[src/rtl/pe_pkg.sv]
// Shared definitions for the PE chain: sequencer state encoding and default chain geometry.
package pe_pkg;

  typedef enum logic [1:0] {
    IDLE   = 2'd0,
    STREAM = 2'd1,
    DRAIN  = 2'd2,
    READ   = 2'd3
  } pe_state_e;

  localparam int PE_NUM_PE_DEF = 8;
  localparam int PE_LEN_W_DEF  = 10;

endpackage

[src/rtl/pe_chain_seq.sv]
// Job sequencer for a linear complex-MAC PE chain: gates K input pairs in, drains the
// weight pipeline for NUM_PE-1 cycles, then hands out one accumulator index per result handshake.
module pe_chain_seq
  import pe_pkg::*;
#(
  parameter int NUM_PE = PE_NUM_PE_DEF,
  parameter int LEN_W  = PE_LEN_W_DEF,
  parameter int SEL_W  = (NUM_PE > 1) ? $clog2(NUM_PE) : 1
) (
  input  logic             clk,
  input  logic             rst_n,
  input  logic             start,
  input  logic [LEN_W-1:0] cfg_len,
  output logic             busy,
  output logic             done,
  input  logic             in_valid,
  output logic             in_ready,
  output logic             feed_gate,
  output logic             pe_en,
  output logic             pe_valid,
  output logic [SEL_W-1:0] res_sel,
  output logic             res_valid,
  input  logic             res_ready,
  output logic             res_last
);

  localparam logic [SEL_W-1:0] LAST_SEL  = SEL_W'(NUM_PE - 1);
  localparam logic [SEL_W-1:0] DRAIN_INI = SEL_W'(NUM_PE - 1);

  pe_state_e        state_q;
  logic [LEN_W-1:0] len_q;
  logic [LEN_W-1:0] term_cnt_q;
  logic [SEL_W-1:0] drain_cnt_q;
  logic [SEL_W-1:0] res_sel_q;

  always_ff @(posedge clk or negedge rst_n) begin
    if (!rst_n) begin
      state_q     <= IDLE;
      len_q       <= '0;
      term_cnt_q  <= '0;
      drain_cnt_q <= '0;
      res_sel_q   <= '0;
    end else begin
      case (state_q)
        IDLE: begin
          if (start) begin
            len_q      <= cfg_len;
            term_cnt_q <= '0;
            res_sel_q  <= '0;
            state_q    <= (cfg_len == '0) ? READ : STREAM;
          end
        end
        STREAM: begin
          if (in_valid) begin
            term_cnt_q <= term_cnt_q + LEN_W'(1);
            if (term_cnt_q == len_q - LEN_W'(1)) begin
              // A single PE has no weight pipeline to flush.
              if (NUM_PE == 1) begin
                state_q <= READ;
              end else begin
                state_q     <= DRAIN;
                drain_cnt_q <= DRAIN_INI;
              end
            end
          end
        end
        DRAIN: begin
          drain_cnt_q <= drain_cnt_q - SEL_W'(1);
          if (drain_cnt_q == SEL_W'(1)) state_q <= READ;
        end
        READ: begin
          if (res_ready) begin
            if (res_sel_q == LAST_SEL) begin
              res_sel_q <= '0;
              state_q   <= IDLE;
            end else begin
              res_sel_q <= res_sel_q + SEL_W'(1);
            end
          end
        end
        default: state_q <= IDLE;
      endcase
    end
  end

  // pe_en stays high through READ: zero terms hold the accumulators, pe_en=0 would clear them.
  assign busy      = (state_q != IDLE);
  assign pe_en     = (state_q != IDLE);
  assign in_ready  = (state_q == STREAM);
  assign feed_gate = (state_q == STREAM) && in_valid;
  assign pe_valid  = (state_q == STREAM) && in_valid;
  assign res_valid = (state_q == READ);
  assign res_sel   = res_sel_q;
  assign res_last  = (state_q == READ) && (res_sel_q == LAST_SEL);
  assign done      = res_last && res_ready;

endmodule

[config.mk]
export PLATFORM = ihp-sg13g2
export DESIGN_NAME = pe_chain_seq
export DESIGN_NICKNAME = d
export VERILOG_FILES = /design/src/rtl/pe_pkg.sv /design/src/rtl/pe_chain_seq.sv
export SDC_FILE = /design/constraint.sdc
export NUM_CORES = 1
export LEC_CHECK = 0
export ABC_AREA = 1
export BUFFER_PORTS_ARGS = -buffer_cell sg13g2_buf_4
export CAP_MARGIN = 20
export CORE_MARGIN = 25
export CORE_UTILIZATION = 50
export DETAILED_ROUTE_END_ITERATION = 12
export GPL_ROUTABILITY_DRIVEN = 0
export HOLD_SLACK_MARGIN = 0.03
export PLACE_DENSITY = 0.82
export SLEW_MARGIN = 20
export SYNTH_ARGS = -nofsm -noshare
export SYNTH_HDL_FRONTEND = slang
export SYNTH_SLANG_ARGS = --single-unit
[constraint.sdc]
create_clock -name clk -period 2.3 [get_ports clk]
set_clock_uncertainty 0.2 [all_clocks]
set_input_delay 0.115 -clock clk [delete_from_list [all_inputs] [get_ports clk]]
set_output_delay 0.115 -clock clk [all_outputs]
set_load 0.03 [all_outputs]
---- After elaboration in Yosys (flattened, before gate mapping) ----
Index checks and enable logic that the tools add are counted.
operators by class
  $add $sub $neg .......................... 4
  multiplexer cells ....................... 18
  eq/ne operators ......................... 12
  reductions and logical operators ........ 14
operators by type and width
  operator                 number
  $mux W10                 2
  $pmux W10 S2             1
  $mux W3                  5
  $mux W2                  7
  $pmux W3 S2              2
  $add A10 B1 Y10 const B  1
  $eq A10 B10 Y1           1
  $logic_not A10 Y1        1
  $sub A10 B1 Y10 const B  1
  $reduce_and A3 Y1        3
  $pmux W2 S4              1
  $reduce_bool A2 Y1       4
  $ne A2 B1 Y1 const B     3
  $ne A2 B2 Y1 const B     3
  $reduce_and A6 Y1        1
  $eq A2 B2 Y1 const B     2
  $add A3 B1 Y3 const B    1
  $eq A3 B1 Y1 const B     1
  $eq A3 B3 Y1 const B     1
  $logic_and A1 B1 Y1      3
  $sub A3 B1 Y3 const B    1
  $eq A2 B1 Y1 const B     1
  $logic_not A2 Y1         1
  $reduce_and A2 Y1        1
storage, ports and cells
  bits of input ports ..................... 15
  logic and storage cells ................. 53
  output and inout port bits .............. 11
  bits in registers ....................... 28

---- Longest topological paths before layout ----
Gate-level depths: netlist (run 1).
  depth after elaboration ................. 5
  gate-level depth with buffers ........... 16
  mapped depth without buffers ............ 16

---- Worst setup path after synthesis (run 1) ----
OpenSTA, ideal clock, no wires.
  path kind ............................... flip-flop to flip-flop
  start ................................... reg state_q[0]
  end ..................................... reg term_cnt_q[9]
  cell stages (with the launch flop) ...... 15
  path buffers ............................ 0
  period minus slack after synthesis ...... 1,616 ps
  slack ................................... 684 ps
  library setup time ...................... 123 ps
  required time ........................... 1,977 ps
  arrival time ............................ 1,293 ps
  cell sequence ........................... dfrbpq_1 inv_1 nor2_2 nand2_1 nand2_2 nand3_1 nor2_2 nand2_1 nor2b_2 nand2_2 nor2b_2 nand2_1 nor2_2 o21ai_1 a21oi_1
on the way
  longest elaborated chain between the ends .. 3
  elaborated cells on any way between the ends .. 7
  those cells by class .................... 3 x eq/ne; 1 x mux; 3 x reduce/logical
ends and longest elaborated chain
  item                                                          RTL line            RTL
  from (decl)                                                   pe_chain_seq.sv:30  pe_state_e state_q;
  from (signal assigned)                                        pe_chain_seq.sv:50  state_q <= (cfg_len == '0) ? READ : STREAM;
  $eq A2 B1 Y1 (*)                                              -
  net in_ready                                                  pe_chain_seq.sv:17  output logic in_ready,
  $ne A2 B2 Y1 (no line) or $reduce_bool A2 Y1 (tied branches)  -
  $reduce_and A3 Y1 (no line)                                   -
  to (signal assigned)                                          pe_chain_seq.sv:55  term_cnt_q <= term_cnt_q + LEN_W'(1);
  to (decl)                                                     pe_chain_seq.sv:32  logic [LEN_W-1:0] term_cnt_q;
The timed path passes the listed nets; every way through them passes the cells marked *.
A chain may end at the register's enable or synchronous reset.

---- Worst setup path after layout (run 1) ----
  start ................................... reg state_q[0]
  end ..................................... reg term_cnt_q[9]
on the way
  longest elaborated chain between the ends .. 3
  elaborated cells on any way between the ends .. 7
  those cells by class .................... 3 x eq/ne; 1 x mux; 3 x reduce/logical
ends and longest elaborated chain
  item                                                          RTL line            RTL
  $eq A2 B1 Y1 or $logic_not A2 Y1 (tied branches)              pe_chain_seq.sv:44  case (state_q)
  $ne A2 B2 Y1 (no line) or $reduce_bool A2 Y1 (tied branches)  -
  $reduce_and A3 Y1 (no line)                                   -
Parallel ways exist; a longest one is shown, timed or not.

==> impl_metrics.csv, run 1 <==
group,metric,value,unit
status,status,"finished clean",
timing,tns,0,ns
clock_network,clk_latency,0.20,ns
worst_setup_path,crit_path_end_kind,"register",
yosys,ys_types,22,
yosys,synth_compound_area_frac,0.08273,
die,die_area,15900,um^2
timing,setup_viol,0,
yosys,synth-seq-cells,28,
global_routing,grt_pass1_vias,1439,
die,taps,0,
global_routing,grt_pass1_wl,8467,um
yosys,synth_nets,225,
routing,remaining_drc_errors,0,
yosys,synth.top_cell.area_share,0.4740,
worst_setup_path,cp.depth,14,
routing,avgViaCountPerCell,5.401,
global_routing,top_usage_layer,"Metal2",
finish,syn_to_final_growth,23.76,%
die,start_util,0.5347,
global_routing,grt_use_metal2,0.1213,
yosys,synth.yosys.seq_area_share,0.4740,
pwr,power_frac_comb,0.358,
timing,max_slew_margin,0.9031,
timing,period_minus_slack,1.726,ns
worst_setup_path,crit_start,"state_q[0]",
pwr,switching_share,0.3119,
timing,slew_violations,0,
finish,fillers,266,
yosys,synth-simple-area-share,0.3279,
worst_setup_path,reg2reg_depth,14,
yosys,synth_comb_area_leader,"simple AND/OR/NAND/NOR gates",
routing,wirelength,5053,um
worst_setup_path,crit_type,"reg -> reg",
min_path,min_to,"res_sel[1]",
global_routing,grt_use_metal3,0.07326,
global_routing,grt_max_degree,9,
clock_network,cts_max_path_buffers,2,
global_routing,metal4_usage,0,
worst_setup_path,critPathBufInv,1,
finish,final_layout_size_suffix_gt1_frac,0.1751,
timing,finalHoldViolations,0,
pwr,powerDensity,510.3,nW/um^2
routing,drt_iter0_drc,86,
worst_setup_path,path_delay_family,"simple AND/OR/NAND/NOR gates",
die,die_w,126.1,um
run,drv_cap,0,
yosys,synth_area,2894,um^2
finish,fin_nets,274,
worst_setup_path,crit_path_start_kind,"register",
min_path,hold_class,"reg -> reg",
timing,final.period_utilization,0.7503,
timing,fmax,579.5,MHz
timing,rsz0062_at_grt,"no",
clock_network,htreeDepth,2,
clock_network,cts_tree,"done",
routing,antenna_left,0,
place,dpl.hpwl,4051,um
finish,antennaDiodeCount,0,
clock_network,clk_pin_slew_worst_paths,0.05,ns
worst_setup_path,critPathMaxStageDelay,0.23,ns
routing,wl_metal2,2838,um
die,io_pins,26,
global_routing,antenna_found_initial,0,
clock_network,clock-sinks,28,
yosys,synth.area.top_cells,"dfrbpq_1, nand2_1, nor2_1",
worst_setup_path,r2r_start,"state_q[0]",
yosys,netlist_instances,210,
worst_setup_path,crit_chain,"inv_1 -> nor2_2 -> nand2_1 -> nand2_2 -> nand3_1 -> nor2_2 -> nand2_1 -> nor2b_2 -> nand2_2 -> nor2b_2 -> nand2_1 -> nor2_2 -> o21ai_1 -> a21oi_1",
global_routing,gr-total-overflow,0,
pwr,seq_power_share,0.546,
die,core_area,5412,um^2
clock_network,cts_root_buf,"buf_4",
pwr,pwr-share-clk,0.096,
yosys,syn_avg_cell_area,13.78,um^2
pwr,internal_power,1.257,mW
yosys,synth_top_cell_by_area,"dfrbpq_1",
die,rows,19,
pwr,peakVddDrop,7502,uV
worst_setup_path,cp.required,2.17,ns
clock_network,cts_setup_buffers,0,
pwr,power_switching,0.5701,mW
min_path,min_from,"res_sel[1]",
pwr,fin_total_pwr,1.828,mW
clock_network,cts_made_buffers,5,
global_routing,grt_util_all_layers,0.04726,
place,port-buffer-count,25,
pwr,power_leakage,140.4,nW
yosys,ys_warn_count,1,
worst_setup_path,worstPathMaxFanout,4,
routing,wl_metal3,2163,um
timing,tightestPinTransition,0.2430,ns
yosys,synthMuxAreaShare,0.006270,
routing,wire_per_inst,19.66,um
worst_setup_path,rr_endpoint,"term_cnt_q[9]",
worst_setup_path,cpMaxStageDelayCell,"dfrbpq_1",
routing,first_pass_iters,4,
worst_setup_path,crit_arrival,1.59,ns
die,die_h,126.1,um
timing,drv_fanout,0,
yosys,synth_xor_area_frac,0.04013,
min_path,min_path_cells,2,
routing,wl_metal4,52,um
routing,vias,1388,
worst_setup_path,r2r_slack,0.57,ns
metal layers:
metal	part of all wire	up-vias
Metal1	-	789
Metal2	0.56	585
Metal3	0.43	14
Metal4	0.010	0
Metal5	0	-
power groups by stage:
stage / Sequential (mW) / Clock, mW / Combinational (mW)
2_1_floorplan: 1.00 / 0 / 0.441
3_3_place_gp: 1.00 / 0 / 0.625
3_5_place_dp: 1.01 / 0 / 0.636
4_1_cts: 0.999 / 0.181 / 0.658
5_1_grt: 1.02 / 0.199 / 0.737
6_report: 0.998 / 0.176 / 0.654
Yosys cell counts, drive strengths merged:
cell type   n
nor2       30
a21oi      16
nor3       10
o21ai       8
nor2b       3
and2        1
nand2b      3
nor4        2
inv        30
nand4       3
xnor2       6
nand3      12
mux2        1
dfrbpq     28
nand2      49
a22oi       2
buf         4
xor2        2
cells by family after synthesis:
family          Yosys count
simple gates            113
buf+inv                  34
flops                    28
compound gates           26
xor+xnor                  8
mux                       1
metrics by stage:
step | setup slack (ns) | std cells | hold slack, ns | instance area, um^2 | util
detailed placement | 0.5891 | 237 | 0.09137 | 3264 | 0.6031
global placement | 0.6096 | 237 | 0.08893 | 3264 | 0.6031
CTS | 0.5601 | 257 | 0.1060 | 3582 | 0.6618
floorplan | 0.6841 | 210 | 0.01201 | 2894 | -
global route | 0.3424 | 257 | 0.1223 | 3582 | 0.6618
finish | 0.5742 | 257 | 0.1023 | 3582 | 0.6618
repair_timing:
item,4_1_cts,5_1_grt
gates resized for setup,0,0
endpoints found under the setup margin,0,0
hold buffers,15,0
hold endpoints to repair,19,0
placed cells by master, fill, tap and decap left out, drive strengths merged:
master	count
a21oi	16
a22oi	2
and2	1
buf	36
dfrbpq	28
dlygate4sd3	15
inv	30
mux2	1
nand2	49
nand2b	3
nand3	12
nand4	3
nor2	30
nor2b	3
nor3	10
nor4	2
o21ai	8
xnor2	6
xor2	2
state kept, by name (all words and copies together) (netlist names):
name / flops
term_cnt_q: 10
state_q: 2
res_sel: 3
drain_cnt_q: 3
len_q: 10
layout make-up:
cell class | count | area, um^2 | area share
inverter | 30 | 163.3 | 0.04559
sequential | 28 | 1372 | 0.3830
clock buffer | 5 | 72.58 | 0.02026
multi-input combinational | 148 | 1323 | 0.3693
timing repair buffer | 46 | 651.4 | 0.1819
worst max-delay path by stage:
stage	to	slack (ns)
after floorplan	term_cnt_q[9]	0.68
after global placement	term_cnt_q[9]	0.61
after detailed placement	term_cnt_q[9]	0.59
after CTS	term_cnt_q[9]	0.56
after global routing	term_cnt_q[9]	0.34
final	term_cnt_q[9]	0.57
tightest hold or removal path, stage by stage, from the launching register on:
cell and delay, ns:
dfrbpq_1 0.20, a21oi_1 0.05, nor2_1 0.03
Power figures use the tool's default switching activity.
==> run 2, diff against run 1 <==
Settings changed: PLACE_DENSITY 0.82 to 0.84.
Clock period 2.3 ns to 1.45 ns, I/O delays scaled along.
==> impl_metrics.csv, run 2 (synthesized netlist as in run 1, its figures left out) <==
group,metric,value,unit
status,status,"finished, violations left",
status,violations,"setup timing",
timing,hold_slack,0.06085,ns
routing,wire_per_inst,21.44,um
routing,wl_metal4,269,um
worst_setup_path,cpMostUsedCell,"nand2_2",
routing,wl_metal2,3763,um
routing,wirelength,6326,um
clock_network,clk_latency,0.20,ns
timing,slew_violations,0,
routing,drt_iter0_drc,117,
finish,syn_to_final_growth,37.18,%
clock_network,cts_root_buf,"buf_4",
place,placed_area,3451,um^2
worst_setup_path,worstPathMaxFanout,3,
place,dpl.hpwl,4221,um
timing,tns,-1.087,ns
timing,finalHoldViolations,0,
worst_setup_path,path_delay_family,"simple AND/OR/NAND/NOR gates",
timing,rsz0062_at_grt,"yes",
timing,final.period_utilization,1.148,
worst_setup_path,critPathMaxStageDelay,0.19,ns
clock_network,clock-sinks,28,
timing,setup_ws,-0.2151,ns
timing,period_minus_slack,1.665,ns
routing,avgViaCountPerCell,5.563,
routing,first_pass_iters,4,
routing,wl_metal3,2293,um
pwr,fin_total_pwr,3.202,mW
worst_setup_path,crit_chain,"nor2_2 -> nand3_1 -> nor3_2 -> nand3_1 -> nand2_2 -> nand2_2 -> nand2_1 -> nand2_2 -> nor2b_2 -> nand3_1 -> nand2_2 -> nand2_1 -> o21ai_1",
finish,finalInstanceArea,3970,um^2
global_routing,grt_util_all_layers,0.05621,
die,die_area,15900,um^2
die,die_w,126.1,um
global_routing,grt_pass1_wl,9864,um
place,port-buffer-count,25,
die,start_util,0.5347,
die,core_area,5412,um^2
finish,fillers,257,
clock_network,htreeDepth,2,
clock_network,cts_made_buffers,5,
run,drv_cap,0,
pwr,power_leakage,115.7,nW
finish,fin_nets,310,
timing,drv_fanout,0,
routing,remaining_drc_errors,0,
worst_setup_path,cpMaxStageDelayCell,"dfrbpq_1",
clock_network,clk_pin_slew_worst_paths,0.05,ns
clock_network,cts_tree,"done",
worst_setup_path,critPathBufInv,0,
die,io_pins,26,
finish,antennaDiodeCount,0,
die,taps,0,
clock_network,cts_max_path_buffers,2,
timing,fmax,600.6,MHz
global_routing,grt_max_degree,9,
finish,top_regs,"len_q: 10 flops, term_cnt_q: 10 flops",
finish,mostFrequentLayoutCells,"buf_1, nand2_1, buf_4, inv_1, dfrbpq_1",
global_routing,grt_pass1_vias,1570,
global_routing,gr-total-overflow,0,
worst_setup_path,crit_path_end_kind,"register",
global_routing,antenna_found_initial,0,
worst_setup_path,cp.required,1.33,ns
timing,max_slew_margin,0.9096,
worst_setup_path,crit_path_start_kind,"register",
min_path,hold_class,"in -> reg",
finish,utilization,0.7335,
worst_setup_path,crit_type,"reg -> reg",
worst_setup_path,crit_arrival,1.54,ns
timing,setup_viol,6,
pwr,peakVddDrop,13230,uV
finish,final_common_cell,"buf_1",
routing,vias,1641,
pwr,powerDensity,806.5,nW/um^2
die,rows,19,
timing,tightestPinTransition,0.2266,ns
routing,antenna_left,0,
die,die_h,126.1,um
finish,final_layout_size_suffix_gt1_frac,0.2644,
-- run 2: cell types whose count changed in the layout (fill, tap and decap cells not counted), sizes merged --
cell  change
buf      +38
-- run 2: cell type report --
type                    instances  area (um^2)  share of cell area
inverters                      30        172.4             0.04342
multi-input cells             148         1412              0.3556
clock buffers                   7        87.09             0.02194
repair buffers                 82        921.7              0.2322
flip-flops and latches         28         1377              0.3469
-- run 2: final timing paths --
check / startpoint / to / slack [ns] / cells past startpoint
setup / recovery: len_q[0] / drain_cnt_q[0] / -0.22 / 13
hold / removal: in_valid / term_cnt_q[0] / 0.06 / 6
setup reg to reg: len_q[0] / drain_cnt_q[0] / -0.22 / 13
hold reg to reg: res_sel[1] / res_sel[1] / 0.11 / 2
max in group asynchronous: rst_n / len_q[3] / 0.51 / 3
min in group asynchronous: rst_n / len_q[5] / 0.24 / 2
-- run 2: worst reg2reg max path, stage delays in order, from the launching register on --
cell      delay [ns]
dfrbpq_1        0.19
nor2_2          0.07
nand3_1         0.17
nor3_2          0.16
nand3_1         0.19
nand2_2         0.08
nand2_2         0.05
nand2_1         0.05
nand2_2         0.05
nor2b_2         0.07
nand3_1         0.11
nand2_2         0.07
nand2_1         0.06
o21ai_1         0.04
-- run 2: repair_timing --
item                       in CTS  in global routing
setup buffers                   8                  5
hold buffers                   15                  0
setup endpoints to repair       7                  9
pin swaps                       8                 14
resized for setup               5                 20
hold endpoints to repair       17                  0
-- run 2: per-layer routing --
layer | vias to the layer above | GRT usage | share of wire
Metal2 | 725 | 0.1588 | 0.59
Metal1 | 862 | - | -
Metal3 | 54 | 0.07597 | 0.36
Metal4 | 0 | 0 | 0.043
Metal5 | - | 0 | 0
-- run 2: through the flow --
stage | cells | setup slack, ns
after floorplan | 210 | -0.09939
after global placement | 260 | -0.05808
after detailed placement | 260 | -0.09708
after CTS | 290 | -0.07978
after global routing | 295 | -0.3279
final | 295 | -0.2151
-- run 2: power breakdown --
| group | internal [mW] | switching, mW |
|---|---|---|
| Sequential | 1.43 | 0.150 |
| Combinational | 0.564 | 0.742 |
| Clock | 0.143 | 0.167 |
==> run 3, diff against run 2 <==
Settings changed: CORE_UTILIZATION 50 to 25, PLACE_DENSITY 0.84 to 0.52, RECOVER_POWER set to 100.
==> impl_metrics.csv, run 3 (synthesized netlist as in run 1, its figures left out) <==
group,metric,value,unit
global_routing,antenna_found_initial,0,
routing,wire_per_inst,20.00,um
worst_setup_path,cp.required,1.33,ns
pwr,pwr-share-clk,0.099,
pwr,power_switching,0.9793,mW
timing,final.period_utilization,1.077,
die,start_util,0.2554,
worst_setup_path,worstPathMaxFanout,3,
clock_network,cts_made_buffers,5,
timing,drv_fanout,0,
clock_network,cts_root_buf,"buf_4",
timing,fmax,640.2,MHz
routing,antenna_left,0,
timing,setup_viol,7,
timing,slew_violations,0,
die,io_pins,26,
place,placed_area,3471,um^2
place,dpl.hpwl,4573,um
finish,top_regs,"len_q: 10 flops, term_cnt_q: 10 flops",
pwr,peakVddDrop,9041,uV
clock_network,clk_pin_slew_worst_paths,0.05,ns
finish,syn_to_final_growth,32.29,%
pwr,power_leakage,482.0,nW
status,status,"finished, violations left",
global_routing,grt_use_metal2,0.08596,
place,port-buffer-count,25,
finish,finalInstanceArea,3828,um^2
clock_network,cts_max_path_buffers,2,
timing,rsz0062_at_grt,"yes",
finish,final_layout_size_suffix_gt1_frac,0.1884,
routing,avgViaCountPerCell,5.267,
timing,hold_slack,0.06049,ns
timing,finalHoldViolations,0,
routing,drt_iter0_drc,50,
routing,vias,1538,
timing,tightestPinTransition,0.2287,ns
global_routing,grt_use_metal3,0.05365,
worst_setup_path,crit_type,"reg -> reg",
finish,utilization,0.3379,
finish,fin_nets,307,
place,pre_cts_slack,-0.1485,ns
timing,max_slew_margin,0.9088,
timing,setup_ws,-0.1120,ns
finish,fillers,784,
finish,final_common_cell,"buf_1",
clock_network,clk_latency,0.20,ns
worst_setup_path,crit_path_end_kind,"register",
routing,wirelength,5840,um
routing,remaining_drc_errors,0,
finish,antennaDiodeCount,0,
worst_setup_path,crit_path_start_kind,"register",
global_routing,grt_pass1_vias,1611,
global_routing,grt_max_degree,9,
pwr,fin_total_pwr,3.053,mW
run,drv_cap,0,
pwr,powerDensity,797.6,nW/um^2
pwr,switching_share,0.3207,
die,taps,0,
global_routing,top_usage_layer,"Metal2",
global_routing,grt_util_all_layers,0.03435,
global_routing,gr-total-overflow,0,
routing,first_pass_iters,4,
clock_network,cts_tree,"done",
die,core_area,11330,um^2
clock_network,htreeDepth,2,
pwr,power_frac_comb,0.384,
die,rows,28,
clock_network,clock-sinks,28,
finish,mostFrequentLayoutCells,"buf_1, nand2_1, inv_1, dfrbpq_1, nor2_1",
pwr,internal_power,2.074,mW
status,violations,"setup timing",
min_path,hold_class,"in -> reg",
die,die_h,157.6,um
pwr,seq_power_share,0.516,
worst_setup_path,crit_arrival,1.44,ns
die,die_w,157.6,um
timing,period_minus_slack,1.562,ns
global_routing,grt_pass1_wl,9554,um
global_routing,metal4_usage,0.001678,
die,die_area,24830,um^2
[run 3: stage by stage]
stage / instances / setup TNS, ns
floorplan: 210 / -0.3326
global route: 292 / -1.830
detailed placement: 263 / -0.6634
global placement: 263 / -0.5344
CTS: 291 / -0.6417
finish: 292 / -0.6406
[run 3: final timing paths]
kind,depth (start not counted),end,startpoint,slack [ns]
min reg2reg,1,term_cnt_q[9],term_cnt_q[9],0.11
min in group asynchronous,2,drain_cnt_q[1],rst_n,0.35
min,6,term_cnt_q[0],in_valid,0.06
max,14,drain_cnt_q[2],len_q[0],-0.11
max in group asynchronous,3,len_q[2],rst_n,0.40
max reg2reg,14,drain_cnt_q[2],len_q[0],-0.11
[run 3: area by class of cell]
| cell class | instances | area (um^2) | share of cell area |
|---|---|---|---|
| Clock buffer | 7 | 87.09 | 0.02275 |
| Inverter | 30 | 166.9 | 0.04360 |
| Multi-Input combinational cell | 148 | 1366 | 0.3569 |
| Sequential cell | 28 | 1377 | 0.3597 |
| Timing Repair Buffer | 79 | 831.0 | 0.2171 |
[run 3: power groups by stage]
stage	Sequential, mW	Clock (mW)	Combinational (mW)
5_1_grt	1.60	0.341	1.33
6_report	1.58	0.303	1.17
2_1_floorplan	1.60	0	0.704
3_3_place_gp	1.59	0	1.14
4_1_cts	1.58	0.315	1.22
3_5_place_dp	1.59	0	1.15
[run 3: repair_timing]
item,4_1_cts,5_1_grt
endpoints found under the setup margin,7,9
pin swaps,6,6
hold buffers,15,0
resized for setup,4,10
endpoints found under the hold margin,21,0
setup buffers,6,1
[run 3: worst max-delay path, stage by stage (launching register included)]
cell      delay (ns)
dfrbpq_2        0.20
nor2_2          0.07
buf_1           0.08
buf_1           0.07
nand4_1         0.12
nand2_1         0.06
nand2_1         0.07
xnor2_1         0.09
nor2_1          0.07
nand2_1         0.07
nor2_2          0.07
nand3_1         0.11
nand2_2         0.07
nor2_2          0.04
a21oi_1         0.06
[run 3: layer usage]
| metal | vias up | wire, um | part of all wire |
|---|---|---|---|
| Metal1 | 858 | - | - |
| Metal5 | - | 0 | 0 |
| Metal2 | 657 | 3322 | 0.57 |
| Metal3 | 23 | 2395 | 0.41 |
| Metal4 | 0 | 122 | 0.021 |
